<file path="src/rtl/operand_issue_stage_if.sv">
// Bundle of the operand issue stage: instruction handshake, EX outputs to the ALU,
// ALU result return path and register-file debug read port.
interface operand_issue_stage_if #(
  parameter int WIDTH    = 7,
  parameter int OP_WIDTH = 3
);
  logic                in_valid;
  logic                in_ready;
  logic [15:0]         instr;
  logic                stall;
  logic                flush;
  logic [WIDTH:0]      alu_result;
  logic [OP_WIDTH-1:0] alu_op;
  logic [WIDTH-1:0]    op1;
  logic [WIDTH-1:0]    op2;
  logic                ex_valid;
  logic [1:0]          ex_rd;
  logic                carry_flag;
  logic [1:0]          dbg_sel;
  logic [WIDTH-1:0]    dbg_data;

  modport master (
    output in_valid, instr, stall, flush, alu_result, dbg_sel,
    input  in_ready, alu_op, op1, op2, ex_valid, ex_rd, carry_flag, dbg_data
  );

  modport slave (
    input  in_valid, instr, stall, flush, alu_result, dbg_sel,
    output in_ready, alu_op, op1, op2, ex_valid, ex_rd, carry_flag, dbg_data
  );
endinterface

</file>
<file path="src/rtl/operand_issue_stage.sv">
// Decode + register read + registered EX stage feeding a combinational ALU, with EX forwarding.
// Optional carry flag register enabled by defining OPERAND_ISSUE_CARRY_EN.
module operand_issue_stage #(
  parameter int WIDTH    = 7,
  parameter int OP_WIDTH = 3
) (
  input  logic                 clk,
  input  logic                 rst,
  operand_issue_stage_if.slave io
);

  // Opcodes 001..101 produce a result; 000, 110, 111 are NOPs.
  function automatic logic is_writer(input logic [OP_WIDTH-1:0] op);
    return (op != '0) && (op < OP_WIDTH'(6));
  endfunction

  function automatic logic [WIDTH-1:0] ext_imm(input logic [6:0] imm);
    logic [WIDTH+6:0] wide;
    wide = {{WIDTH{1'b0}}, imm};
    return wide[WIDTH-1:0];
  endfunction

  logic [WIDTH-1:0]    rf_q [4];

  logic                vld_p1;
  logic [OP_WIDTH-1:0] alu_op_p1;
  logic [WIDTH-1:0]    op1_p1;
  logic [WIDTH-1:0]    op2_p1;
  logic [1:0]          ex_rd_p1;

  logic                fire;
  logic                ex_load;
  logic                fwd_live;
  logic                wb_en;
  logic [WIDTH-1:0]    fwd_data;

  logic [OP_WIDTH-1:0] op_p0;
  logic [1:0]          rd_p0;
  logic [1:0]          rs1_p0;
  logic [1:0]          rs2_p0;
  logic                imm_sel_p0;
  logic [WIDTH-1:0]    src1_p0;
  logic [WIDTH-1:0]    src2_p0;
  logic [WIDTH-1:0]    op2_p0;

  logic                instr_unused;

  assign io.in_ready = !io.stall && !io.flush;
  assign fire        = io.in_valid && io.in_ready;
  // Flush forces a bubble even while stalled.
  assign ex_load     = io.flush || !io.stall;

  assign fwd_live = vld_p1 && is_writer(alu_op_p1);
  assign fwd_data = io.alu_result[WIDTH-1:0];
  assign wb_en    = !io.stall && !io.flush && fwd_live && (ex_rd_p1 != 2'd0);

  assign instr_unused = io.instr[7];

  // ---- p0: decode and operand select ----
  always_comb begin
    op_p0      = OP_WIDTH'(io.instr[15:13]);
    imm_sel_p0 = io.instr[12];
    rd_p0      = io.instr[11:10];
    rs1_p0     = io.instr[9:8];
    rs2_p0     = io.instr[1:0];

    // The EX result is exactly what gets written at this edge, so taking it here
    // gives dependent instructions the up-to-date value without a stall.
    src1_p0 = rf_q[rs1_p0];
    if (fwd_live && (ex_rd_p1 == rs1_p0))
      src1_p0 = fwd_data;
    if (rs1_p0 == 2'd0)
      src1_p0 = '0;

    src2_p0 = rf_q[rs2_p0];
    if (fwd_live && (ex_rd_p1 == rs2_p0))
      src2_p0 = fwd_data;
    if (rs2_p0 == 2'd0)
      src2_p0 = '0;

    op2_p0 = imm_sel_p0 ? ext_imm(io.instr[6:0]) : src2_p0;
  end

  // ---- p1: EX registers presented to the ALU ----
  always_ff @(posedge clk) begin
    if (rst) begin
      vld_p1    <= 1'b0;
      alu_op_p1 <= '0;
      op1_p1    <= '0;
      op2_p1    <= '0;
      ex_rd_p1  <= '0;
    end else if (ex_load) begin
      vld_p1    <= fire;
      alu_op_p1 <= fire ? op_p0   : '0;
      op1_p1    <= fire ? src1_p0 : '0;
      op2_p1    <= fire ? op2_p0  : '0;
      ex_rd_p1  <= fire ? rd_p0   : '0;
    end
  end

  // ---- writeback: ALU result into the register file ----
  always_ff @(posedge clk) begin
    if (rst) begin
      for (int i = 0; i < 4; i++)
        rf_q[i] <= '0;
    end else if (wb_en) begin
      rf_q[ex_rd_p1] <= fwd_data;
    end
  end

`ifdef OPERAND_ISSUE_CARRY_EN
  logic carry_q;
  logic carry_en;

  // Carry tracks ADD/SUB writebacks, including those aimed at r0.
  assign carry_en = !io.stall && !io.flush && vld_p1 &&
                    ((alu_op_p1 == OP_WIDTH'(1)) || (alu_op_p1 == OP_WIDTH'(2)));

  always_ff @(posedge clk) begin
    if (rst)
      carry_q <= 1'b0;
    else if (carry_en)
      carry_q <= io.alu_result[WIDTH];
  end

  assign io.carry_flag = carry_q;
`else
  logic carry_unused;
  assign carry_unused  = io.alu_result[WIDTH];
  assign io.carry_flag = 1'b0;
`endif

  assign io.ex_valid = vld_p1;
  assign io.alu_op   = alu_op_p1;
  assign io.op1      = op1_p1;
  assign io.op2      = op2_p1;
  assign io.ex_rd    = ex_rd_p1;
  assign io.dbg_data = (io.dbg_sel == 2'd0) ? '0 : rf_q[io.dbg_sel];

endmodule
</file>
<file path="src/flat_wrapper.sv">
// flat-port wrapper written by rule: the top's interface ports become plain ports
module operand_issue_stage_flat 
#(
  parameter int WIDTH    = 7,
  parameter int OP_WIDTH = 3
)
  (clk, rst, io_in_valid, io_instr, io_stall, io_flush, io_alu_result, io_dbg_sel, io_in_ready, io_alu_op, io_op1, io_op2, io_ex_valid, io_ex_rd, io_carry_flag, io_dbg_data);
  operand_issue_stage_if #(.WIDTH(WIDTH), .OP_WIDTH(OP_WIDTH)) io_i ();
  input  logic clk;
  input  logic rst;
  input wire logic [$bits(io_i.in_valid)-1:0] io_in_valid;
  input wire logic [$bits(io_i.instr)-1:0] io_instr;
  input wire logic [$bits(io_i.stall)-1:0] io_stall;
  input wire logic [$bits(io_i.flush)-1:0] io_flush;
  input wire logic [$bits(io_i.alu_result)-1:0] io_alu_result;
  input wire logic [$bits(io_i.dbg_sel)-1:0] io_dbg_sel;
  output wire logic [$bits(io_i.in_ready)-1:0] io_in_ready;
  output wire logic [$bits(io_i.alu_op)-1:0] io_alu_op;
  output wire logic [$bits(io_i.op1)-1:0] io_op1;
  output wire logic [$bits(io_i.op2)-1:0] io_op2;
  output wire logic [$bits(io_i.ex_valid)-1:0] io_ex_valid;
  output wire logic [$bits(io_i.ex_rd)-1:0] io_ex_rd;
  output wire logic [$bits(io_i.carry_flag)-1:0] io_carry_flag;
  output wire logic [$bits(io_i.dbg_data)-1:0] io_dbg_data;
  assign io_i.in_valid = io_in_valid;
  assign io_i.instr = io_instr;
  assign io_i.stall = io_stall;
  assign io_i.flush = io_flush;
  assign io_i.alu_result = io_alu_result;
  assign io_i.dbg_sel = io_dbg_sel;
  assign io_in_ready = io_i.in_ready;
  assign io_alu_op = io_i.alu_op;
  assign io_op1 = io_i.op1;
  assign io_op2 = io_i.op2;
  assign io_ex_valid = io_i.ex_valid;
  assign io_ex_rd = io_i.ex_rd;
  assign io_carry_flag = io_i.carry_flag;
  assign io_dbg_data = io_i.dbg_data;
  operand_issue_stage #(.WIDTH(WIDTH), .OP_WIDTH(OP_WIDTH)) u_core (.clk(clk), .rst(rst), .io(io_i));
endmodule
</file>
<file path="config.mk">
export PLATFORM = ihp-sg13g2
export DESIGN_NAME = operand_issue_stage_flat
export DESIGN_NICKNAME = d
export VERILOG_FILES = /design/src/rtl/operand_issue_stage_if.sv /design/src/rtl/operand_issue_stage.sv /design/src/flat_wrapper.sv
export SDC_FILE = /design/constraint.sdc
export NUM_CORES = 1
export LEC_CHECK = 0
export ABC_CLOCK_PERIOD_IN_PS = 1830
export BUFFER_PORTS_ARGS = -buffer_cell sg13g2_buf_4
export CORE_MARGIN = 30
export CORE_UTILIZATION = 54
export CTS_BUF_LIST = sg13g2_buf_16
export CTS_CLUSTER_DIAMETER = 80
export DETAILED_ROUTE_END_ITERATION = 10
export PLACE_DENSITY = 0.9
export SETUP_SLACK_MARGIN = 0.2
export SYNTH_ARGS = -nofsm -noshare
export SYNTH_HDL_FRONTEND = slang
export SYNTH_SLANG_ARGS = --single-unit
</file>
<file path="constraint.sdc">
create_clock -name clk -period 1.83 [get_ports clk]
set_input_delay 0.549 -clock clk [delete_from_list [all_inputs] [get_ports clk]]
set_output_delay 0.549 -clock clk [all_outputs]
set_load 0.03 [all_outputs]
</file>
<file path="ihp-sg13g2_excerpts/config.mk">
# From ihp-sg13g2/config.mk (excerpt)
# The design's config.mk overrides what is set with ?=.
export DONT_USE_CELLS += \
sg13g2_lgcp_1 \
sg13g2_sighold \
sg13g2_slgcp_1 \
sg13g2_dfrbp_2
export IO_PLACER_V ?= Metal2
export IO_PLACER_H ?= Metal3
export MIN_ROUTING_LAYER    ?= Metal2
export MAX_ROUTING_LAYER    ?= Metal5
</file>
<file path="ihp-sg13g2_excerpts/tech.lef">
# From ihp-sg13g2/lef/sg13g2_tech.lef (excerpt)
LAYER Metal2
  TYPE ROUTING ;
  DIRECTION VERTICAL ;
  PITCH 0.48 ;
  WIDTH 0.20 ;
END Metal2
LAYER Metal3
  TYPE ROUTING ;
  DIRECTION HORIZONTAL ;
  PITCH 0.42 ;
  WIDTH 0.20 ;
END Metal3
LAYER Metal4
  TYPE ROUTING ;
  DIRECTION VERTICAL ;
  PITCH 0.48 ;
  WIDTH 0.20 ;
END Metal4
LAYER Metal5
  TYPE ROUTING ;
  DIRECTION HORIZONTAL ;
  PITCH 0.42 ;
  WIDTH 0.20 ;
END Metal5
# From ihp-sg13g2/lef/sg13g2_stdcell.lef (excerpt)
SITE CoreSite
  CLASS CORE ;
  SIZE 0.48 BY 3.78 ;
END CoreSite
</file>
<file path="ihp-sg13g2_excerpts/setRC.tcl">
# From ihp-sg13g2/setRC.tcl (excerpt)
# kohm/um and pF/um, for estimates until the routed wires are extracted.
set_layer_rc -layer Metal2 -resistance 2.53519E-03 -capacitance 1.69121E-04
set_layer_rc -layer Metal3 -resistance 1.54329E-03 -capacitance 1.82832E-04
set_layer_rc -layer Metal4 -resistance 6.31424E-04 -capacitance 1.66454E-04
set_layer_rc -layer Metal5 -resistance 6.84051E-04 -capacitance 8.57431E-05
set_wire_rc -signal -resistance 2.07259E-03 -capacitance 1.73072E-04
set_wire_rc -clock -resistance 2.48603E-03 -capacitance 1.44812E-04
</file>
<file path="ihp-sg13g2_excerpts/cells.lib">
/* Parts of the Liberty data used for synthesis and timing (excerpt, values as in the source). It
   holds, for a selection of cell families, the type with the most total area after synthesis of the
   first run. It also covers part of the worst setup path after layout of the first run. Delay
   tables are given for some arcs of that path, cut to the rows and columns near its slews and
   loads. Of an arc's conditions, only those that set its delay on the path are kept. The other
   tables are samples, cut to their first index points. Other cells, attributes and tables are
   omitted. */
/* ihp-sg13g2/lib/sg13g2_stdcell_typ_1p20V_25C.lib */
library (sg13g2_stdcell_typ_1p20V_25C) {
  delay_model : table_lookup;
  capacitive_load_unit (1,pf);
  leakage_power_unit : "1pW";
  time_unit : "1ns";
  voltage_unit : "1V";
  nom_temperature : 25;
  nom_voltage : 1.2;
  operating_conditions (sg13g2_stdcell_typ_1p20V_25C) {
    process : 1;
    temperature : 25;
    voltage : 1.2;
  }
  power_lut_template (POWER_7x7ds1) {
    variable_1 : input_transition_time;
    variable_2 : total_output_net_capacitance;
  }
  lu_table_template (TIMING_DELAY_7x7ds1) {
    variable_1 : input_net_transition;
    variable_2 : total_output_net_capacitance;
  }
  power_lut_template (passive_POWER_7x1ds1) {
    variable_1 : input_transition_time;
  }
  cell (sg13g2_a22oi_1) {
    area : 10.8486;
    cell_leakage_power : 138.865;
    pin (Y) {
      direction : "output";
      function : "!((A1*A2)+(B1*B2))";
      max_capacitance : 0.3;
      timing () {
        related_pin : "A2";
        timing_sense : negative_unate;
        timing_type : combinational;
        when : "(A1 * B1)";
        cell_fall (TIMING_DELAY_7x7ds1) {
          index_1 ("0.0966, 0.174");
          index_2 ("0.001, 0.0234");
          values ( \
            "0.0785711, 0.180684", \
            "0.0991092, 0.213344" \
          );
        }
      }
      internal_power () {
        related_pin : "B2";
        rise_power (POWER_7x7ds1) {
          index_1 ("0.0186, 0.0966");
          index_2 ("0.001, 0.0234");
          values ( \
            "0.00281697, 0.00308297", \
            "0.0025287, 0.00283682" \
          );
        }
      }
    }
    pin (A1) {
      direction : "input";
      capacitance : 0.00310361;
      rise_capacitance : 0.00308057;
      fall_capacitance : 0.00312665;
    }
    pin (A2) {
      direction : "input";
      capacitance : 0.00309569;
      rise_capacitance : 0.00314706;
      fall_capacitance : 0.00304433;
    }
    pin (B1) {
      direction : "input";
      capacitance : 0.00303787;
      rise_capacitance : 0.00317505;
      fall_capacitance : 0.0029007;
    }
    pin (B2) {
      direction : "input";
      capacitance : 0.00301539;
      rise_capacitance : 0.00307879;
      fall_capacitance : 0.002952;
    }
  }
  cell (sg13g2_buf_16) {
    area : 45.36;
    pin (X) {
      direction : "output";
      function : "A";
      max_capacitance : 4.8;
      timing () {
        related_pin : "A";
        timing_sense : positive_unate;
        timing_type : combinational;
        cell_rise (TIMING_DELAY_7x7ds1) {
          index_1 ("0.0186, 0.0966");
          index_2 ("0.001, 0.3744");
          values ( \
            "0.0559696, 0.129942", \
            "0.09361, 0.168776" \
          );
        }
      }
    }
    pin (A) {
      direction : "input";
      capacitance : 0.0170499;
      rise_capacitance : 0.0173358;
      fall_capacitance : 0.016764;
    }
  }
  cell (sg13g2_buf_8) {
    area : 23.5872;
    pin (X) {
      direction : "output";
      function : "A";
      max_capacitance : 2.4;
      timing () {
        related_pin : "A";
        timing_sense : positive_unate;
        timing_type : combinational;
        cell_rise (TIMING_DELAY_7x7ds1) {
          index_1 ("0.0186, 0.0966, 0.174");
          index_2 ("0.001, 0.1872");
          values ( \
            "0.0558704, 0.128711", \
            "0.0936785, 0.167695", \
            "0.118276, 0.194256" \
          );
        }
      }
    }
    pin (A) {
      direction : "input";
      capacitance : 0.00856578;
      rise_capacitance : 0.00870885;
      fall_capacitance : 0.00842272;
    }
  }
  cell (sg13g2_dfrbpq_1) {
    area : 48.9888;
    cell_leakage_power : 510.516;
    pin (Q) {
      direction : "output";
      function : "IQ";
      max_capacitance : 0.3;
    }
    pin (CLK) {
      direction : "input";
      capacitance : 0.00276968;
      rise_capacitance : 0.00296935;
      fall_capacitance : 0.00253673;
      internal_power () {
        rise_power (passive_POWER_7x1ds1) {
          index_1 ("0.0186, 0.0966, 0.174");
          values ( \
            "0.0110468, 0.0106605, 0.0106869" \
          );
        }
      }
    }
    pin (D) {
      direction : "input";
      capacitance : 0.00141962;
      rise_capacitance : 0.00140953;
      fall_capacitance : 0.00142972;
    }
    pin (RESET_B) {
      direction : "input";
      capacitance : 0.00508666;
      rise_capacitance : 0.00509659;
      fall_capacitance : 0.00507838;
    }
    ff (IQ,IQN) {
      clear : "RESET_B'";
      clocked_on : "CLK";
      next_state : "D";
    }
  }
  cell (sg13g2_inv_2) {
    area : 7.2576;
    pin (Y) {
      direction : "output";
      function : "!(A)";
      max_capacitance : 0.6;
      timing () {
        related_pin : "A";
        timing_sense : negative_unate;
        timing_type : combinational;
        cell_rise (TIMING_DELAY_7x7ds1) {
          index_1 ("0.0966, 0.174");
          index_2 ("0.001, 0.0468");
          values ( \
            "0.0336635, 0.126716", \
            "0.0413265, 0.160105" \
          );
        }
      }
    }
    pin (A) {
      direction : "input";
      capacitance : 0.00567488;
      rise_capacitance : 0.0057764;
      fall_capacitance : 0.00557335;
    }
  }
  cell (sg13g2_mux2_1) {
    area : 18.144;
    cell_leakage_power : 246.339;
    pin (X) {
      direction : "output";
      function : "(!S*A0)+(S*A1)";
      max_capacitance : 0.3;
    }
    pin (A0) {
      direction : "input";
      capacitance : 0.00278055;
      rise_capacitance : 0.00282301;
      fall_capacitance : 0.00273808;
    }
    pin (A1) {
      direction : "input";
      capacitance : 0.00288461;
      rise_capacitance : 0.0029269;
      fall_capacitance : 0.00284232;
    }
    pin (S) {
      direction : "input";
      capacitance : 0.00505031;
      rise_capacitance : 0.00509659;
      fall_capacitance : 0.00500403;
    }
  }
  cell (sg13g2_nand2_1) {
    area : 7.2576;
    cell_leakage_power : 81.2456;
    pin (Y) {
      direction : "output";
      function : "!(A*B)";
      max_capacitance : 0.3;
    }
    pin (A) {
      direction : "input";
      capacitance : 0.00288593;
      rise_capacitance : 0.00292764;
      fall_capacitance : 0.00284422;
    }
    pin (B) {
      direction : "input";
      capacitance : 0.00297812;
      rise_capacitance : 0.00309603;
      fall_capacitance : 0.0028602;
    }
  }
  cell (sg13g2_nor2b_2) {
    area : 12.7008;
    pin (Y) {
      direction : "output";
      function : "!(A+!B_N)";
      max_capacitance : 0.6;
      timing () {
        related_pin : "B_N";
        timing_sense : positive_unate;
        timing_type : combinational;
        cell_rise (TIMING_DELAY_7x7ds1) {
          index_1 ("0.0186, 0.0966");
          index_2 ("0.001, 0.0468, 0.078");
          values ( \
            "0.0785573, 0.213982, 0.30378", \
            "0.116584, 0.252127, 0.34221" \
          );
        }
      }
    }
    pin (A) {
      direction : "input";
      capacitance : 0.00567165;
      rise_capacitance : 0.00582798;
      fall_capacitance : 0.00551533;
    }
    pin (B_N) {
      direction : "input";
      capacitance : 0.00268047;
      rise_capacitance : 0.00272502;
      fall_capacitance : 0.00263592;
    }
  }
  cell (sg13g2_o21ai_1) {
    area : 9.072;
    cell_leakage_power : 126.64;
    pin (Y) {
      direction : "output";
      function : "!((A1+A2)*B1)";
      max_capacitance : 0.3;
    }
    pin (A1) {
      direction : "input";
      capacitance : 0.00337155;
      rise_capacitance : 0.00346418;
      fall_capacitance : 0.00327892;
    }
    pin (A2) {
      direction : "input";
      capacitance : 0.0033406;
      rise_capacitance : 0.00352754;
      fall_capacitance : 0.00315366;
    }
    pin (B1) {
      direction : "input";
      capacitance : 0.00320963;
      rise_capacitance : 0.00329962;
      fall_capacitance : 0.00311964;
    }
  }
}
</file>
# Word level (Yosys, flattened, before mapping)

Memory sizes are Yosys's and may differ from the RTL's.
Cells that the tools add are included.

$lt $le $gt $ge: 1
Eq/ne operators: 2
Multiplexer cells: 18
Reduce and logical (&&, ||, !) cells: 17

Operators by type and width:

| operator             | count |
|---|---|
| $mux W7              | 9 |
| $logic_and A1 B1 Y1  | 8 |
| $reduce_or A7 Y1     | 1 |
| $logic_not A2 Y1     | 3 |
| $mux W1              | 6 |
| $eq A2 B2 Y1         | 2 |
| $mux W2              | 2 |
| $lt A3 B3 Y1 const B | 1 |
| $mux W3              | 1 |
| $reduce_bool A3 Y1   | 1 |
| $logic_not A1 Y1     | 2 |
| $reduce_bool A2 Y1   | 1 |
| $logic_or A1 B1 Y1   | 1 |

Bits in registers: 20
Memory bits (writable): 28
Input bits: 31
Memories kept: 1

Memories:

| name        | depth | bits a word | read ports | clocked after Yosys merged registers in | write ports | line                      | source |
|---|---|---|---|---|---|---|---|
| u_core.rf_q | 4     | 7           | 3          | 0                                       | 4           | operand_issue_stage.sv:23 | `logic [WIDTH-1:0] rf_q [4];` |

# Longest topological paths before layout

Gate-level depths: netlist of the first run.

Depth in word-level cells: 10
Mapped depth: 7
Mapped depth without buffers: 5

# Worst setup path before layout of the first run

No wires, ideal clock.

Kind: input -> output
Start: input port io_dbg_sel[1]
End: output port io_dbg_data[0]
Arrival: 1.187 ns
Required time: 1.281 ns
Setup slack: 0.094 ns
Cell stages on the path: 4
Path buffers: 1
Cells stage by stage: buf_1 nor2b_1 a22oi_1 inv_1

Word-level cells in the longest chain between the ends: 2

Ends and longest elaborated chain:

| item                                              | line                       | source |
|---|---|---|
| start: declaration                                | flat_wrapper.sv:16         | `input wire logic [$bits(io_i.dbg_sel)-1:0] io_dbg_sel;` |
| $mem_v2 Z4 W7 or $logic_not A2 Y1 (tied branches) | --                         |  |
| $mux W7 (*)                                       | operand_issue_stage.sv:138 | `assign io.dbg_data = (io.dbg_sel == 2'd0) ? '0 : rf_q[io.dbg_sel];` |
| end: declaration                                  | flat_wrapper.sv:24         | `output wire logic [$bits(io_i.dbg_data)-1:0] io_dbg_data;` |

Every way passes the cells marked *; elsewhere a longest branch is shown, timed or not.

# Final worst setup path of the first run

Start: input port io_dbg_sel[1]
End: output port io_dbg_data[5]

Same word-level chain as after synthesis.

# Use of the excerpt's cells after synthesis of the first run

Cells by type:

| cell                          | count | area of all instances (um^2) |
|---|---|---|
| dfrbpq_1                      | 41    | 2,008.5 |
| a22oi_1                       | 41    | 444.8 |
| mux2_1                        | 21    | 381.0 |
| nand2_1                       | 36    | 261.3 |
| o21ai_1                       | 26    | 235.9 |
| buf_8                         | 2     | 47.2 |
| types not in the excerpt (21) | 111   | 1,034.2 |
| all cells                     | 278   | 4,412.9 |

# Worst setup path after layout of the first run, arc by arc

Loads are pin plus wire capacitance. Wire resistance can move a delay away from a plain table lookup.

Kind: input -> output
Arrival at the input port: 0.5490 ns

Arc by arc:

| cell    | timing arc | edges        | wire delay to the input (ns) | slew at the input (ns) | fanout | load (pF) | arc delay (ns) | output arrival (ns) |
|---|---|---|---|---|---|---|---|---|
| buf_16  | A to X     | rise to rise | 0.0005                       | 0.0010                 | 8      | 0.0552    | 0.0578         | 0.6073 |
| nor2b_2 | B_N to Y   | rise to rise | 0.0007                       | 0.0261                 | 7      | 0.0353    | 0.1834         | 0.7914 |
| a22oi_1 | A2 to Y    | rise to fall | 0.0006                       | 0.1606                 | 1      | 0.0115    | 0.1481         | 0.9400 |
| inv_2   | A to Y     | fall to rise | 0.0002                       | 0.1015                 | 1      | 0.0107    | 0.0542         | 0.9945 |
| buf_8   | A to X     | rise to rise | 0.0001                       | 0.0423                 | 1      | 0.0402    | 0.0824         | 1.0770 |

Arrival: 1.0780 ns
Required time: 1.2810 ns
Setup slack: 0.2030 ns

==> run summary, run 1 <==
Status: finished clean
Proportion of layout cells with a drive suffix above 1: 21.6%
Drc violations: 0
TritonCTS buffer count: 9
Synth Flop Type: dfrbpq_1
Pwr dens: 399 nW/µm²
Critical Path End Type: output port
Vias in the first global route: 2,374
Setup Skew: 2.28 ps
# hold bufs at CTS: 0
Clock sink total: 41
Die Y: 150 µm
Final hold viol count: 0
Postcts setup bufs: 0
Synth top area share: 45.5%
Clock share of power: 42.9%
Final core occ: 76.9%
Req. time, crit path: 1280 ps
Slowest CP cell: nor2b_2
Worst Hold Path Cells: 2
Routed WL: 10.7 mm
Peak VDD IR: 2.85 mV
Standard-cell rows: 23
F_max: 0.615 GHz
Tap cells: 0
CP startpoint kind: input port
Wl on Metal2: 5.38 mm
N_diodes: 0
H-tree depth: 3
Core Box Area: 7800 µm²
Simple-gate share of the synthesized area: 21.2%
Largest family of logic cells by synthesized area: simple AND/OR/NAND/NOR gates
PortBufs: 56
Comb pwr share: 6.0%
Clk root buf: buf_16
Fin crit share: 88.9%
Post-DR vias/cell: 6.06
WL Metal3: 4.68 mm
Worst-path clk slew: 20 ps
Dpl hpwl: 8.28 mm
CTS tree: built
Filler cells: 328
Worst-path cell chain: buf_16 > nor2b_2 > a22oi_1 > inv_2 > buf_8
Synth Instances: 278
WL per Instance: 27.5 µm
Hold Path Origin: u_core.rf_q[3][1]
DR WL Metal4: 604 µm
Uppermost layer routed: Metal5
Insertion delay to the later sink of the worst-skew pair: 160 ps
RSZ-0062 raised after global routing: true
Largest net degree at the start of global routing: 9
Switch Pwr: 379 µW
Ys Warns: 1
Die width: 150 µm
Worst slack at placement: 141 ps
Full die area: 22,600 µm²
Avg Cell Area, Syn: 15.9 µm²
Hold path endpoint: u_core.rf_q[3][1]
# nets final: 415
Sequential share of the synthesized area: 45.5%
Antenna-violating nets left: 0
Worst EP arrival: 1080 ps
Total grt overflow: 0
Largest stage delay on the critical path: 180 ps
Initial Utilization: 56.6%
Leakage power: 0.162 µW
First-pass GRT wire length: 16.0 mm
IO Pins: 60
Crit path kind: in -> out
Max-Cap Viols: 0
Mux cell area share after synthesis: 8.63%
Flop pwr share: 51.1%
Post-synth top area cell: dfrbpq_1
Max Slew Vio Count: 0
Total GRT Usage: 6.50%
Internal Power: 2010 µW
Switching share of power: 15.9%
Commonest cells after routing, fill and taps aside: buf_4 (50), a22oi_1 (41), dfrbpq_1 (41), tiehi (41), nand2_1 (36)
R2R cell count: 5
Initial drt markers: 194
Area grow syn2layout: 35.9%
Antenna violations before repair: 0
Period minus WS final: 1630 ps
Setup TNS: 0 ps
Gpl congestion: 0.526
Final setup margin: 203 ps
Max-fanout violation count: 0
Synth unique cells: 27
Critical path peak fanout: 8
Final Setup Violations: 0
Post-synthesis xor/xnor area fraction: 0.987%
Post-DP Area: 5480 µm²
Post-synthesis register bit count: 41
Post-layout instance area: 6000 µm²
R2r endpoint: u_core.io.op2[2]
Clock buffer depth: 2
Reg2Reg Launch Point: u_core.io.alu_op[1]
Commonest non-fill, non-tap cell in the layout: buf_4
Setup slack, reg-to-reg: 410 ps
Least-Margin Pin Slew: 383 ps
Vias: 2,358
Synth top area cells: dfrbpq_1 (46%), a22oi_1 (10%), mux2_1 (8.6%)
Mapped Area: 4410 µm²
Complex-gate fraction of the synthesized area: 17.5%
Router iterations before antenna repair: 4
Hold Crit Class: reg -> reg
Max_slew headroom: 84.7%
## synthesized netlist by cell type, types with 2 or more instances
cell	count
or2_2	5
nor2b_1	12
nand2_1	36
mux2_1	21
buf_8	2
dfrbpq_1	41
buf_1	13
nor4_2	4
xnor2_1	3
o21ai_1	26
and2_1	2
buf_2	6
a22oi_1	41
and4_1	2
inv_1	9
a21oi_1	10
nor2_1	12
nand4_1	2
nand3_1	7
nand2b_1	17
## logic make-up after synthesis
kind of cell | after synthesis
buffers and inverters | 31
muxes | 21
and+or+nand+nor | 103
other | 2
AOI/OAI and AO/OA | 77
DFF | 41
xor gates and xnor gates | 3
## per-layer routing
layer   vias to the layer above  GRT usage [%]
Metal1                     1191              -
Metal2                     1057           16.9
Metal3                      103           9.81
Metal4                        7         0.0614
Metal5                        -         0.0644
## sequential cells by signal, indices dropped and copies added (netlist names)
signal / count
u_core.io.alu_op: 3
u_core.io.ex_rd: 2
u_core.io.ex_valid: 1
u_core.io.op1: 7
u_core.io.op2: 7
u_core.rf_q: 21
## repair_timing
| item | in CTS | in global routing |
|---|---|---|
| pin swaps | 3 | 5 |
| endpoints found under the setup margin | 7 | 7 |
| hold endpoints to repair | 0 | 0 |
| gates resized for setup | 5 | 2 |
## through the flow
step / power (µW) / instances / hold slack [ps]
global placement: 1360 / 373 / 305
CTS: 2400 / 389 / 330
floorplan: 1310 / 318 / 296
detailed placement: 1370 / 373 / 320
finish: 2390 / 389 / 330
global route: 2440 / 389 / 349
## power by group through the flow
stage / Combinational (µW) / Sequential, µW / Clock (µW)
after floorplan: 71.1 / 1240 / 0
after global placement: 132 / 1230 / 0
after detailed placement: 135 / 1230 / 0
after CTS: 139 / 1220 / 1040
after global routing: 152 / 1220 / 1070
final: 142 / 1220 / 1030
## how the worst max path moves through the flow
stage,startpoint,end,cells past startpoint
after global placement,io_dbg_sel[1],io_dbg_data[0],5
after global routing,io_dbg_sel[1],io_dbg_data[5],5
after detailed placement,io_dbg_sel[1],io_dbg_data[0],5
after floorplan,io_dbg_sel[1],io_dbg_data[0],4
after CTS,io_dbg_sel[1],io_dbg_data[5],5
final,io_dbg_sel[1],io_dbg_data[5],5
## worst max-delay path, delay by kind of cell
kind,cells,cell delay [ps]
compound gates,1,150
buf+inv,3,190
simple gates,1,180
## layout make-up
class / count / area, µm² / area share, %
Multi-Input combinational cell: 204 / 2140 / 35.6
Sequential cell: 41 / 2010 / 33.5
Timing Repair Buffer: 77 / 1040 / 17.4
Clock buffer: 9 / 408 / 6.80
Tie cell: 42 / 305 / 5.08
Inverter: 9 / 61.7 / 1.03
Clock inverter: 7 / 38.1 / 0.635
Power figures use the tool's default switching activity.
==> inputs of run 2 (changes only) <==
CORE_MARGIN = 20   (was 30)
==> run summary, run 2 (same netlist as run 1, synthesis figures left out) <==
Core Box Area: 7850 µm² (was 7800 µm²)
Post-DR vias/cell: 6.01 (was 6.06)
Vias in the first global route: 2,278 (was 2,374)
Clock sink total: 41 (unchanged)
Leakage power: 0.164 µW (was 0.162 µW)
Die width: 130 µm (was 150 µm)
Least-Margin Pin Slew: 390 ps (was 383 ps)
Largest net degree at the start of global routing: 9 (unchanged)
Crit path kind: in -> out (unchanged)
Area grow syn2layout: 35.9% (about the same)
F_max: 0.616 GHz (was 0.615 GHz)
Router iterations before antenna repair: 4 (unchanged)
DR WL Metal4: 551 µm (was 604 µm)
Die Y: 130 µm (was 150 µm)
Tap cells: 0 (unchanged)
Critical Path End Type: output port (unchanged)
Critical path peak fanout: 8 (unchanged)
Final Total Pwr: 2390 µW (about the same)
Gpl congestion: 0.550 (was 0.526)
Commonest cells after routing, fill and taps aside: buf_4 (52), a22oi_1 (41), dfrbpq_1 (41), tiehi (41), nand2_1 (36) (was buf_4 (50), a22oi_1 (41), dfrbpq_1 (41), tiehi (41), nand2_1 (36))
# nets final: 417 (was 415)
PortBufs: 56 (unchanged)
Antenna violations before repair: 0 (unchanged)
Pwr dens: 399 nW/µm² (about the same)
Drc violations: 0 (unchanged)
# hold bufs at CTS: 0 (unchanged)
Period minus WS final: 1620 ps (was 1630 ps)
IO Pins: 60 (unchanged)
Setup Skew: 1.28 ps (was 2.28 ps)
Status: finished clean (unchanged)
Switch Pwr: 380 µW (was 379 µW)
Fin crit share: 88.7% (was 88.9%)
Worst-path clk slew: 20 ps (about the same)
Initial drt markers: 183 (was 194)
Max_slew headroom: 84.5% (was 84.7%)
Dpl hpwl: 7.68 mm (was 8.28 mm)
Total grt overflow: 0 (unchanged)
First-pass GRT wire length: 15.5 mm (was 16.0 mm)
Clk root buf: buf_16 (unchanged)
WL per Instance: 25.6 µm (was 27.5 µm)
Peak VDD IR: 3.99 mV (was 2.85 mV)
Final hold viol count: 0 (unchanged)
RSZ-0062 raised after global routing: true (unchanged)
Hold Crit Class: reg -> reg (unchanged)
CTS tree: built (unchanged)
Flop pwr share: 51.1% (about the same)
Max Slew Vio Count: 0 (unchanged)
Max-fanout violation count: 0 (unchanged)
WL Metal3: 4.19 mm (was 4.68 mm)
Wl on Metal2: 5.24 mm (was 5.38 mm)
N_diodes: 0 (unchanged)
Max-Cap Viols: 0 (unchanged)
Req. time, crit path: 1280 ps (about the same)
Routed WL: 10.0 mm (was 10.7 mm)
Filler cells: 337 (was 328)
Setup TNS: 0 ps (unchanged)
Insertion delay to the later sink of the worst-skew pair: 160 ps (about the same)
Final Setup Violations: 0 (unchanged)
Comb pwr share: 6.0% (about the same)
CP startpoint kind: input port (unchanged)
Clock share of power: 42.9% (about the same)
Antenna-violating nets left: 0 (unchanged)
Initial Utilization: 56.3% (was 56.6%)
Dpl cells: 375 (was 373)
Proportion of layout cells with a drive suffix above 1: 21.7% (was 21.6%)
TritonCTS buffer count: 9 (unchanged)
Switching share of power: 15.9% (about the same)
Commonest non-fill, non-tap cell in the layout: buf_4 (unchanged)
H-tree depth: 3 (unchanged)
Worst EP arrival: 1070 ps (was 1080 ps)
Internal Power: 2010 µW (about the same)
Full die area: 17,000 µm² (was 22,600 µm²)
Min Hold Slack: 318 ps (was 330 ps)
Largest Register: u_core.rf_q (unchanged)
Standard-cell rows: 23 (unchanged)
Clock buffer depth: 2 (unchanged)
Post-Layout Cell Count: 391 (was 389)
Max FFs per register: 21 (unchanged)
Total GRT Usage: 8.13% (was 6.50%)
Vias: 2,348 (was 2,358)
## run 2: final cells by class
class / count / area, µm² / share of cell area (%)
Inverter: 9 / 61.7 / 1.03
Tie cell: 42 / 305 / 5.08
Clock buffer: 9 / 408 / 6.81
Clock inverter: 7 / 38.1 / 0.635
Sequential cell: 41 / 2010 / 33.5
Timing Repair Buffer: 79 / 1040 / 17.4
Multi-Input combinational cell: 204 / 2140 / 35.6
## run 2: power by group through the flow
stage                     clock network [µW]  registers, µW  logic (µW)
after floorplan                            0           1240        71.1
after global placement                     0           1230         133
after detailed placement                   0           1230         135
after CTS                               1040           1220         138
after global routing                    1070           1220         153
final                                   1030           1220         143
## run 2: critical path, stage by stage
cell	delay, ps
buf_16	60
nor2b_2	180
a22oi_1	140
inv_2	40
buf_4	100
## run 2: worst paths after layout
kind | startpoint | endpoint | slack (ps) | cells past startpoint
max | io_dbg_sel[1] | io_dbg_data[0] | 210 | 5
min reg2reg | u_core.io.ex_valid | u_core.io.ex_valid | 320 | 2
min | u_core.io.ex_valid | u_core.io.ex_valid | 320 | 2
max reg2reg | u_core.io.alu_op[1] | u_core.rf_q[2][6] | 410 | 6
## run 2: layer usage
metal	global-route usage (%)	up-vias	part of all wire, %
Metal5	0	-	0.19
Metal4	0	2	5.5
Metal2	22.0	1054	52
Metal3	11.9	100	42
Metal1	-	1192	-
## run 2: repair_timing
item,4_1_cts,5_1_grt
resized for setup,4,1
pin swaps,3,4
setup buffers,0,0
gates cloned,0,0
endpoints found under the setup margin,7,8
## run 2: per-stage QoR
step	worst slack (ps)	instance area [µm²]	util, %
floorplan	264	4720	-
global placement	168	5490	70.0
detailed placement	161	5490	70.0
CTS	202	5980	76.2
global route	185	6000	76.5
finish	206	6000	76.5
